===== src/rtl/mem_port_arbiter.sv =====
// Arbitrates one single-port memory between the instruction-fetch and data ports.
// Optional macro ARB_TIMEOUT_EN bounds the mem_ready wait and raises a sticky timeout_err.
module mem_port_arbiter #(
  parameter int unsigned ADDR_WIDTH     = 32,
  parameter int unsigned DATA_WIDTH     = 32,
  parameter int unsigned MAX_DATA_BURST = 4,
  parameter int unsigned TIMEOUT_CYCLES = 255
) (
  input  logic                  CLK,
  input  logic                  RST,
  input  logic                  if_req,
  input  logic [ADDR_WIDTH-1:0] if_addr,
  output logic [DATA_WIDTH-1:0] if_rdata,
  output logic                  if_valid,
  input  logic                  dm_req,
  input  logic                  dm_we,
  input  logic [ADDR_WIDTH-1:0] dm_addr,
  input  logic [DATA_WIDTH-1:0] dm_wdata,
  output logic [DATA_WIDTH-1:0] dm_rdata,
  output logic                  dm_valid,
  output logic                  stall_if,
  output logic                  stall_dm,
  output logic                  mem_req,
  output logic                  mem_we,
  output logic [ADDR_WIDTH-1:0] mem_addr,
  output logic [DATA_WIDTH-1:0] mem_wdata,
  input  logic [DATA_WIDTH-1:0] mem_rdata,
  input  logic                  mem_ready,
  output logic                  timeout_err
);

  localparam int unsigned BURST_W = $clog2(MAX_DATA_BURST + 1);

  typedef enum logic [1:0] {IDLE, DATA, FETCH, DONE} state_t;

  state_t                state_q;
  logic [BURST_W-1:0]    burst_q;
  logic                  if_valid_q;
  logic                  dm_valid_q;
  logic [DATA_WIDTH-1:0] if_rdata_q;
  logic [DATA_WIDTH-1:0] dm_rdata_q;
  logic                  mem_req_q;
  logic                  mem_we_q;
  logic [ADDR_WIDTH-1:0] mem_addr_q;
  logic [DATA_WIDTH-1:0] mem_wdata_q;

  logic                  burst_sat;
  logic                  grant_dm;
  logic                  grant_if;
  logic                  busy;
  logic                  timeout_hit;
  logic                  access_end;
  logic [DATA_WIDTH-1:0] end_rdata;

  // Data wins a tie until it has taken MAX_DATA_BURST grants in a row past a waiting fetch.
  always_comb begin
    burst_sat  = (burst_q >= BURST_W'(MAX_DATA_BURST));
    grant_dm   = dm_req && (!if_req || !burst_sat);
    grant_if   = !grant_dm && if_req;
    busy       = (state_q == DATA) || (state_q == FETCH);
    access_end = mem_ready || timeout_hit;
    end_rdata  = mem_ready ? mem_rdata : '0;
  end

`ifdef ARB_TIMEOUT_EN
  localparam int unsigned WAIT_W = $clog2(TIMEOUT_CYCLES + 1);

  logic [WAIT_W-1:0] wait_q;
  logic              timeout_err_q;

  assign timeout_hit = busy && !mem_ready && (wait_q == WAIT_W'(TIMEOUT_CYCLES - 1));
  assign timeout_err = timeout_err_q;

  always_ff @(posedge CLK) begin
    if (RST) begin
      wait_q        <= '0;
      timeout_err_q <= 1'b0;
    end else begin
      if (state_q == IDLE) begin
        wait_q <= '0;
      end else if (busy && !mem_ready) begin
        wait_q <= wait_q + 1'b1;
      end
      if (timeout_hit) begin
        timeout_err_q <= 1'b1;
      end
    end
  end
`else
  // TIMEOUT_CYCLES has no role when the wait is unbounded.
  logic unused_timeout;
  assign unused_timeout = ^TIMEOUT_CYCLES;
  assign timeout_hit    = 1'b0;
  assign timeout_err    = 1'b0;
`endif

  always_ff @(posedge CLK) begin
    if (RST) begin
      state_q     <= IDLE;
      burst_q     <= '0;
      if_valid_q  <= 1'b0;
      dm_valid_q  <= 1'b0;
      if_rdata_q  <= '0;
      dm_rdata_q  <= '0;
      mem_req_q   <= 1'b0;
      mem_we_q    <= 1'b0;
      mem_addr_q  <= '0;
      mem_wdata_q <= '0;
    end else begin
      case (state_q)
        IDLE: begin
          if (grant_dm) begin
            state_q     <= DATA;
            mem_req_q   <= 1'b1;
            mem_we_q    <= dm_we;
            mem_addr_q  <= dm_addr;
            mem_wdata_q <= dm_wdata;
            burst_q     <= if_req ? burst_q + 1'b1 : '0;
          end else if (grant_if) begin
            state_q    <= FETCH;
            mem_req_q  <= 1'b1;
            mem_we_q   <= 1'b0;
            mem_addr_q <= if_addr;
            burst_q    <= '0;
          end
        end
        DATA, FETCH: begin
          if (access_end) begin
            state_q   <= DONE;
            mem_req_q <= 1'b0;
            if (state_q == FETCH) begin
              if_rdata_q <= end_rdata;
              if_valid_q <= 1'b1;
            end else begin
              dm_valid_q <= 1'b1;
              if (!mem_we_q) begin
                dm_rdata_q <= end_rdata;
              end
            end
          end
        end
        default: begin
          state_q    <= IDLE;
          if_valid_q <= 1'b0;
          dm_valid_q <= 1'b0;
        end
      endcase
    end
  end

  assign if_rdata  = if_rdata_q;
  assign if_valid  = if_valid_q;
  assign dm_rdata  = dm_rdata_q;
  assign dm_valid  = dm_valid_q;
  assign mem_req   = mem_req_q;
  assign mem_we    = mem_we_q;
  assign mem_addr  = mem_addr_q;
  assign mem_wdata = mem_wdata_q;
  assign stall_if  = if_req & ~if_valid_q;
  assign stall_dm  = dm_req & ~dm_valid_q;

endmodule

===== config.mk =====
export PLATFORM = asap7
export DESIGN_NAME = mem_port_arbiter
export DESIGN_NICKNAME = d
export VERILOG_FILES = /design/src/rtl/mem_port_arbiter.sv
export SDC_FILE = /design/constraint.sdc
export NUM_CORES = 1
export LEC_CHECK = 0
export BUFFER_PORTS_ARGS = -buffer_cell BUFx4_ASAP7_75t_R
export CORE_ASPECT_RATIO = 0.9
export CORE_MARGIN = 1
export CORE_UTILIZATION = 30
export CORNER = WC
export CTS_BUF_LIST = BUFx4_ASAP7_75t_R
export CTS_CLUSTER_SIZE = 40
export DETAILED_ROUTE_END_ITERATION = 7
export GPL_ROUTABILITY_DRIVEN = 0
export GPL_TIMING_DRIVEN = 0
export SETUP_SLACK_MARGIN = 15.0
export SLEW_MARGIN = 20
export SYNTH_ARGS = -nofsm -noshare
export SYNTH_HDL_FRONTEND = slang
export SYNTH_SLANG_ARGS = --single-unit

===== constraint.sdc =====
# times in ps, capacitances in fF
create_clock -name CLK -period 350 [get_ports CLK]
set_input_delay 35 -clock CLK [delete_from_list [all_inputs] [get_ports CLK]]
set_output_delay 35 -clock CLK [all_outputs]
set_load 0.5 [all_outputs]

==> impl_metrics.json, run 1 <==
{
  "outcome": "complete, but fails checks",
  "failed_checks": "setup timing",
  "layout_common_cells": "BUFx4 (284), BUFx2 (217), INVx1 (140), DFFHQNx1 (137), OA211x2 (99)",
  "ys_seq_area_frac": 0.411,
  "synthToLayoutAreaGrowth_pct": 54.7,
  "startpoint_type": "flip-flop",
  "drtIter0Drc": 153,
  "drtAntennaViolNets": 0,
  "layout_commonest_cell": "BUFx4",
  "drt-wirelength-per-cell_um": 1.93,
  "finClkSkew_ps": 7.21,
  "synth_area_leaders": "DFFHQNx1 (41%), OA211x2 (12%), NAND2x1 (8.6%), OA21x2 (7.3%), INVx1 (6.3%)",
  "dp_hpwl_um": 1860,
  "clkSinkCount": 137,
  "via_per_inst": 5.80,
  "synth.largest_area_cell": "DFFHQNx1",
  "yosys_warnings": 1,
  "drt-pass1-iter-count": 4,
  "row_count": 62,
  "fin_ws_ps": -27.5,
  "initial_core_util": 0.307,
  "ctsRootBufferMaster": "BUFx4",
  "end_kind": "flip-flop",
  "cap_violations": 0,
  "ys_ff_latch": 137,
  "die_h_um": 19.1,
  "synth_nets": 918,
  "hold_class": "in2reg",
  "cts_buffer_depth": 2,
  "post-route-min-period_ps": 378,
  "hp-start": "mem_rdata[23]",
  "finalNonFillerCells": 1372,
  "critical_path_required_ps": 442,
  "critPathBufInv": 5,
  "htree_levels": 4,
  "power_w": 0.00103,
  "cp_slowest_cell": "DFFHQNx1",
  "numCtsBuffers": 17,
  "hold_viol": 0,
  "timing.fmax_ghz": 2.65,
  "slew_violations": 0,
  "routed_wl_um": 2650,
  "grt_max_degree": 17,
  "peakVddDrop_mv": 2.01,
  "antenna_cells": 0,
  "setup_tns_ps": -1747,
  "rsz0062_at_grt": "true",
  "cp_cell_sequence": "BUFx6f -> INVx3 -> OR4x2 -> BUFx12f -> BUFx12f -> NAND2x1 -> OA211x2 -> BUFx6f",
  "setup-violations-final": 109,
  "die_x_um": 21.0,
  "cellLeakagePower_nw": 2410,
  "critical_path.max_stage_delay_ps": 84,
  "crit_type": "reg2reg",
  "maxSlewHeadroom": 0.773,
  "grt_pass1_wl_um": 3950,
  "vias": 7953,
  "synth_cell_types": 27,
  "yosysTopAreaCellShare": 0.411,
  "grt_pass1_vias": 7646,
  "synth_area_um2": 97.3,
  "startpoint": "state_q[1]",
  "drcViolationCount": 0,
  "coreArea_um2": 316,
  "worstPathArrival_ps": 469,
  "die_area_um2": 400,
  "reg2reg_from": "state_q[1]",
  "power_density_mw_per_mm2": 6820,
  "clock_latency_ps": 110,
  "dp.cells": 1175,
  "avgSynthCellArea_um2": 0.124,
  "final_util": 0.476,
  "grt_overflow_total": 0,
  "whs_ps": 10.8,
  "nFillCells": 1588,
  "cp_top_family": "buffers and inverters",
  "fin_crit_sh": 1.08,
  "final_layout_size_suffix_gt1_frac": 0.690,
  "cts_tree": "done",
  "nets": 1370,
  "numPortBuffers": 267,
  "clk_transition_reported_paths_ps": 38,
  "syn_inst": 784,
  "tightest_slew_ps": 72.8,
  "path_max_fanout": 10,
  "io_pins": 269,
  "grt_use_total": 0.0783
}
-- logic make-up (layout without fill, tap and decap cells) --
| group | count (synthesis) | in the layout | synth area share |
|---|---|---|---|
| compound gates | 211 | 211 | 0.233 |
| xor+xnor | 1 | 1 | 0.00165 |
| simple gates | 143 | 143 | 0.131 |
| flops | 137 | 137 | 0.411 |
| buf+inv | 291 | 755 | 0.224 |
| other cells | 1 | 1 | 0.000450 |
-- path summary, 6_finish.rpt --
check / to / slack [ps] / cells after the start
hold / removal: if_rdata[23] / 11 / 3
hold reg to reg: burst_q[1] / 107 / 2
setup / recovery: dm_rdata[24] / -28 / 8
setup reg to reg: dm_rdata[24] / -28 / 8
-- timing repair --
action | 4_1_cts | 5_1_grt
pin swaps | 36 | 44
cloned | 7 | 7
hold endpoints to repair | 94 | 58
hold buffers | 134 | 52
endpoints found under the setup margin | 131 | 129
setup buffers | 24 | 15
gates resized for setup | 63 | 71
-- cell type report --
cell class / count / area, µm² / share of cell area
clock buffers: 18 / 1.84 / 0.0122
multi-input cells: 355 / 37.6 / 0.250
inverters: 142 / 6.27 / 0.0417
clock inverters: 13 / 0.991 / 0.00659
well taps: 124 / 3.62 / 0.0240
repair buffers: 501 / 48.4 / 0.321
flip-flops and latches: 137 / 39.9 / 0.265
plain buffers: 81 / 11.8 / 0.0782
tie cells: 1 / 0.0437 / 0.000291
-- sequential cells by signal (all words and copies together), names as in the netlist --
signal     cells
dm_rdata      32
if_rdata      32
mem_addr      32
mem_wdata     32
burst_q        3
state_q        2
dm_valid       1
if_valid       1
mem_req        1
mem_we         1
-- power by group --
group,internal (W),total [W],switching (W)
Sequential,0.000417,0.000439,0.0000215
Clock,0.0000842,0.000226,0.000142
Combinational,0.000242,0.000361,0.000117
-- worst register-to-register path: cells and delay by family, from the launching register on --
kind	cells	stage delay, ps
flip-flops	1	84
AND/OR/NAND/NOR	2	87
buffers and inverters	5	145
AO/OA/AOI/OAI	1	43
-- Yosys cell counts --
cell      instances
INVx1           141
DFFHQNx1        137
OA211x2          99
NAND2x1          96
BUFx2            78
OA21x2           70
AO21x1           38
BUFx6f           37
AND2x2           34
BUFx3            24
BUFx12f           8
NOR2x1            5
BUFx4f            2
OR4x1             2
AND3x1            1
AO211x2           1
AO221x1           1
AOI21x1           1
INVx3             1
NAND2x2           1
NAND3x1           1
OA22x2            1
OR2x2             1
OR3x1             1
OR4x2             1
TIELOx1           1
XOR2x2            1
-- per-stage QoR --
stage / setup WS [ps] / cell area (µm²)
6_report: -27.5 / 150
5_1_grt: -38.5 / 150
4_1_cts: -27.5 / 145
3_5_place_dp: -29.4 / 131
3_3_place_gp: -30.9 / 131
2_1_floorplan: -13.9 / 99.8
-- layer usage --
layer  global-route usage  wire length, µm  up-vias
M7                      0                0        -
M1                      -                -     3296
M4                 0.0384              250      162
M5                 0.0338              160        0
M3                  0.142             1160      409
M2                  0.173             1080     4086
M6                      0                0        0
Power figures use the tool's default switching activity.
==> run 2: changes to the inputs <==
--- a/config.mk
+++ b/config.mk
@@ -5,6 +5,7 @@
 export SDC_FILE = /design/constraint.sdc
 export NUM_CORES = 1
 export LEC_CHECK = 0
+export ABC_AREA = 1
 export BUFFER_PORTS_ARGS = -buffer_cell BUFx4_ASAP7_75t_R
 export CORE_ASPECT_RATIO = 0.9
 export CORE_MARGIN = 1
==> run 2 against run 1 <==
The run now ends clean. Clock power about the same. Count of clock-buffer cells in the layout down 1. Sequential power increased by 27%. Flip-flop and latch count stayed put. Worst hold slack worse by 3.4 ps. Critical endpoint is now if_rdata[27].
==> impl_metrics.json, run 2 <==
{
  "setup-violations-final": 0,
  "syn_inst": 832,
  "switchingPower_w": 0.000498,
  "numPortBuffers": 267,
  "reg2reg_from": "state_q[1]",
  "grt_pass1_wl_um": 4240,
  "wl_m4_um": 259,
  "whs_ps": 7.40,
  "antenna_cells": 0,
  "die_x_um": 20.7,
  "layout_common_cells": "BUFx4 (283), BUFx2 (241), INVx1 (232), DFFHQNx1 (137), AOI21x1 (105)",
  "grt_use_total": 0.0844,
  "synth_nets": 966,
  "worstPathArrival_ps": 425,
  "synth_area_leaders": "DFFHQNx1 (42%), AOI21x1 (13%), INVx1 (11%), OA21x2 (10%), AO21x1 (9.4%)",
  "cellLeakagePower_nw": 2110,
  "slew_violations": 0,
  "power_density_mw_per_mm2": 10300,
  "maxSlewHeadroom": 0.665,
  "yosysTopAreaCellShare": 0.421,
  "drt-wirelength-per-cell_um": 1.85,
  "critical_path_required_ps": 440,
  "drt-pass1-iter-count": 2,
  "synth_common_cells": "INVx1 (236), DFFHQNx1 (137), AOI21x1 (105)",
  "holdPathEnd": "mem_wdata[22]",
  "routed_wl_um": 2750,
  "initial_core_util": 0.303,
  "coreArea_um2": 313,
  "hold_viol": 0,
  "yosys_warnings": 1,
  "outcome": "complete, no violations",
  "ys_seq_area_frac": 0.421,
  "p_int_w": 0.00103,
  "rsz0062_at_grt": "true",
  "synth_area_um2": 94.9,
  "peakVddDrop_mv": 2.99,
  "multi_input_area_um2": 39.9,
  "finClkSkew_ps": 8.11,
  "synthToLayoutAreaGrowth_pct": 55.7,
  "grt_overflow_total": 0,
  "clkSinkCount": 137,
  "yosysMostFrequentCell": "INVx1",
  "cts_buffer_depth": 2,
  "design_area_um2": 148,
  "layout_commonest_cell": "BUFx4",
  "drcViolationCount": 0,
  "startpoint_type": "flip-flop",
  "die_area_um2": 392,
  "fin_crit_sh": 0.957,
  "combPwrFrac": 0.487,
  "row_count": 62,
  "final_layout_size_suffix_gt1_frac": 0.515,
  "grt_max_degree": 17,
  "io_pins": 269,
  "post-route-min-period_ps": 335,
  "vias": 8668,
  "timing.fmax_ghz": 2.98,
  "hold_class": "in2reg",
  "reg2regPathDepth": 7,
  "avgSynthCellArea_um2": 0.114,
  "dp.cells": 1223,
  "m2Wirelength_um": 1080,
  "dp_hpwl_um": 1960,
  "ys_ff_latch": 137,
  "p_sw_frac": 0.326,
  "clockPowerShare": 0.147,
  "synthFlopType": "DFFHQNx1",
  "regArea_um2": 39.9,
  "setup_tns_ps": 0,
  "ctsRootBufferMaster": "BUFx4",
  "power_w": 0.00153,
  "place_area_um2": 126,
  "synth.largest_area_cell": "DFFHQNx1",
  "wl_m3_um": 1250,
  "cts_tree": "done",
  "hp-start": "dm_wdata[22]",
  "htree_levels": 4,
  "clk_transition_reported_paths_ps": 38,
  "nFillCells": 1628,
  "synth_cell_types": 23,
  "startpoint": "state_q[1]",
  "grt_pass1_vias": 8590,
  "reg2reg_slack_ps": 15,
  "crit_type": "reg2reg",
  "tightest_slew_ps": 107,
  "via_per_inst": 5.83,
  "end_kind": "flip-flop",
  "synth-async-reset-ratio": 0,
  "min_path_cells": 5,
  "cap_violations": 0,
  "drtIter0Drc": 72,
  "drtAntennaViolNets": 0,
  "finalNonFillerCells": 1486,
  "reg2reg_to": "if_rdata[27]",
  "numCtsBuffers": 17,
  "nets": 1484,
  "die_h_um": 18.9,
  "clock_latency_ps": 110,
  "power.share.sequential": 0.366,
  "path_max_fanout": 10
}
## run 2: changes by cell type after synthesis, sizes merged, moves of 2 or more
cell,delta
AND2,-30
AO21,+64
AOI21,+104
BUF,-93
INV,+97
NAND2,-53
NOR2,+3
OA21,+26
OA211,-99
OR3,+33
OR4,-2
## run 2: how the worst max path moves through the flow
stage | to | depth (start not counted)
floorplan | mem_addr[22] | 8
global placement | if_rdata[13] | 7
detailed placement | if_rdata[18] | 7
CTS | if_rdata[15] | 7
global route | dm_rdata[9] | 7
finish | if_rdata[27] | 7
## run 2: final cells by class
class,count,area share
timing repair buffer,498,0.300
sequential,137,0.270
multi-input combinational,400,0.270
inverter,239,0.0720
buffer,56,0.0441
tap,124,0.0245
clock buffer,17,0.0117
clock inverter,14,0.00720
tie,1,0.000296
## run 2: what timing repair did
action,4_1_cts,5_1_grt
hold endpoints to repair,133,15
resized for setup,26,37
setup endpoints to repair,131,116
hold buffers,195,15
cloned,2,2
pin swaps,4,8
setup buffers,13,5
## run 2: per-stage QoR
stage          utilization  setup slack, ps
6_report             0.473             14.9
5_1_grt              0.473             1.81
4_1_cts              0.464             10.5
3_5_place_dp         0.403            -25.6
3_3_place_gp         0.403            -25.7
2_1_floorplan            -             13.8
## run 2: layer usage
metal	track usage	share of wire	vias up
M1	-	-	3587
M2	0.184	0.39	4431
M3	0.161	0.46	483
M4	0.0378	0.094	167
M5	0.0322	0.054	0
M6	0	0	0
M7	0	0	-
## run 2: power groups by stage
stage / combinational (W) / sequential (W) / clock, W
2_1_floorplan: 0.000425 / 0.000571 / 0
3_3_place_gp: 0.000658 / 0.000575 / 0
3_5_place_dp: 0.000658 / 0.000576 / 0
4_1_cts: 0.000717 / 0.000559 / 0.000231
5_1_grt: 0.000786 / 0.000564 / 0.000241
6_report: 0.000745 / 0.000559 / 0.000224
## run 2: logic make-up (layout without fill, tap and decap cells)
| group | count (synthesis) | after routing | synth area share |
|---|---|---|---|
| XOR/XNOR | 1 | 1 | 0.00169 |
| buffers and inverters | 295 | 824 | 0.161 |
| flip-flops | 137 | 137 | 0.421 |
| other | 1 | 1 | 0.000461 |
| AND/OR/NAND/NOR | 94 | 95 | 0.0886 |
| AO/OA/AOI/OAI | 304 | 304 | 0.327 |
## run 2: worst max-delay path, stage by stage (launching register included)
cell and delay, ps:
DFFHQNx1 85, BUFx6f 36, INVx2 16, NAND2x1 24, NOR2x2 40, BUFx6f 43
OA21x2 35, OA21x2 31
==> run 3: changes to the inputs <==
--- a/config.mk
+++ b/config.mk
@@ -11,7 +11,7 @@
 export CORE_MARGIN = 1
 export CORE_UTILIZATION = 30
 export CORNER = WC
-export CTS_BUF_LIST = BUFx4_ASAP7_75t_R
+export CTS_BUF_LIST = BUFx8_ASAP7_75t_R BUFx16f_ASAP7_75t_R
 export CTS_CLUSTER_SIZE = 40
 export DETAILED_ROUTE_END_ITERATION = 7
 export GPL_ROUTABILITY_DRIVEN = 0
==> run 3 against run 2 <==
Register-to-register slack better by 2 ps. Count of clock-buffer cells in the layout is 6 higher. Non-clock buffer count is 22 lower. Via count is 1.5% lower. Sequential power is 1% higher. Worst hold slack worse by 5.2 ps. Setup slack better by 2.3 ps. Highest routed layer unchanged. Total power is 17% higher.
==> impl_metrics.json, run 3 (synthesized netlist as in run 2, its figures left out) <==
{
  "via_per_inst": 5.83,
  "peakVddDrop_mv": 4.28,
  "cts_tree": "done",
  "crit_type": "reg2reg",
  "worstPathArrival_ps": 422,
  "slew_violations": 0,
  "post-route-min-period_ps": 333,
  "row_count": 62,
  "power.share.sequential": 0.315,
  "dp_hpwl_um": 1960,
  "fin_crit_sh": 0.951,
  "initial_core_util": 0.303,
  "design_area_um2": 150,
  "reg2reg_from": "state_q[1]",
  "wl_m3_um": 1250,
  "finClkSkew_ps": 8.09,
  "end_kind": "flip-flop",
  "tightest_slew_ps": 107,
  "hold_viol": 0,
  "startpoint": "state_q[1]",
  "numPortBuffers": 267,
  "startpoint_type": "flip-flop",
  "grt_use_total": 0.0849,
  "die_area_um2": 392,
  "grt_max_degree": 17,
  "numCtsBuffers": 17,
  "vias": 8536,
  "nFillCells": 1627,
  "die_x_um": 20.7,
  "cts_buffer_depth": 2,
  "p_sw_frac": 0.293,
  "drcViolationCount": 0,
  "coreArea_um2": 313,
  "path_max_fanout": 10,
  "hp-start": "dm_addr[29]",
  "clkSinkCount": 137,
  "io_pins": 269,
  "wl_m4_um": 257,
  "combPwrFrac": 0.409,
  "power_w": 0.00179,
  "routed_wl_um": 2730,
  "timing.fmax_ghz": 3.01,
  "setup-violations-final": 0,
  "layout_common_cells": "BUFx4 (267), INVx1 (232), BUFx2 (224), DFFHQNx1 (137), AOI21x1 (105)",
  "p_int_w": 0.00127,
  "rsz0062_at_grt": "true",
  "drt-wirelength-per-cell_um": 1.86,
  "switchingPower_w": 0.000525,
  "layout_commonest_cell": "BUFx4",
  "htree_levels": 4,
  "antenna_cells": 0,
  "drt-pass1-iter-count": 3,
  "clk_transition_reported_paths_ps": 19,
  "grt_pass1_vias": 8538,
  "m2Wirelength_um": 1080,
  "grt_pass1_wl_um": 4260,
  "clockPowerShare": 0.276,
  "cellLeakagePower_nw": 2190,
  "final_layout_size_suffix_gt1_frac": 0.507,
  "critical_path_required_ps": 439,
  "die_h_um": 18.9,
  "hold_class": "in2reg",
  "maxSlewHeadroom": 0.664,
  "cap_violations": 0,
  "final_util": 0.481,
  "grt_overflow_total": 0,
  "ctsRootBufferMaster": "BUFx8",
  "power_density_mw_per_mm2": 11900,
  "clock_latency_ps": 112,
  "outcome": "complete, no violations",
  "place_area_um2": 126,
  "nets": 1462,
  "synthToLayoutAreaGrowth_pct": 58.5,
  "drtIter0Drc": 70,
  "drtAntennaViolNets": 0
}
## run 3: cell types whose count changed in the layout (fill, tap and decap cells not counted), moves of 4 or more
| cell | change |
|---|---|
| INVx2 | -4 |
| BUFx4f | +5 |
| BUFx3 | -5 |
| BUFx16f | +18 |
| BUFx8 | +5 |
| BUFx6f | -6 |
| BUFx4 | -16 |
| BUFx2 | -17 |
## run 3: timing repair
action,CTS,global route
hold endpoints to repair,132,0
endpoints found under the setup margin,130,109
setup buffers,11,5
pin swaps,3,3
gates resized for setup,23,30
gates cloned,2,1
hold buffers,191,0
## run 3: final timing paths
| kind | end | slack (ps) | cells after the start |
|---|---|---|---|
| setup / recovery | if_rdata[27] | 17 | 7 |
| hold / removal | mem_addr[29] | 2 | 4 |
| setup reg to reg | if_rdata[27] | 17 | 7 |
| hold reg to reg | if_rdata[1] | 77 | 1 |
## run 3: cell type report
class	instances	area, µm²	share of cell area
Buffer	56	6.33	0.0421
Clock buffer	23	6.65	0.0442
Clock inverter	8	0.656	0.00436
Inverter	239	10.6	0.0707
Multi-Input combinational cell	400	39.9	0.265
Sequential cell	137	39.9	0.266
Tap cell	124	3.62	0.0240
Tie cell	1	0.0437	0.000291
Timing Repair Buffer	476	42.6	0.283
## run 3: critical path: stages (launching register included)
cell      delay (ps)
DFFHQNx1          79
BUFx6f            37
INVx2             16
NAND2x1           24
NOR2x2            40
BUFx6f            43
OA21x2            35
OA21x2            31
## run 3: through the flow
step | worst slack, ps | hold slack, ps | TNS (ps) | std cells
CTS | 12.6 | 0.361 | 0 | 1458
finish | 17.2 | 2.18 | 0 | 1464
floorplan | 13.8 | 47.9 | 0 | 832
detailed placement | -25.6 | 78.4 | -1173 | 1223
global route | 4.78 | 0.0382 | 0 | 1464
global placement | -25.7 | 78.0 | -1167 | 1223
## run 3: per-layer routing
layer | GRT usage | share of wire | up-vias
M2 | 0.186 | 0.39 | 4362
M6 | 0 | 0 | 0
M4 | 0.0379 | 0.094 | 155
M7 | 0 | 0 | -
M5 | 0.0323 | 0.053 | 0
M1 | - | - | 3543
M3 | 0.161 | 0.46 | 476
## run 3: power groups by stage
stage,clock (W),combinational (W),sequential (W)
3_3_place_gp,0,0.000658,0.000575
3_5_place_dp,0,0.000658,0.000576
6_report,0.000496,0.000733,0.000565
4_1_cts,0.000505,0.000715,0.000565
5_1_grt,0.000516,0.000775,0.000569
2_1_floorplan,0,0.000425,0.000571
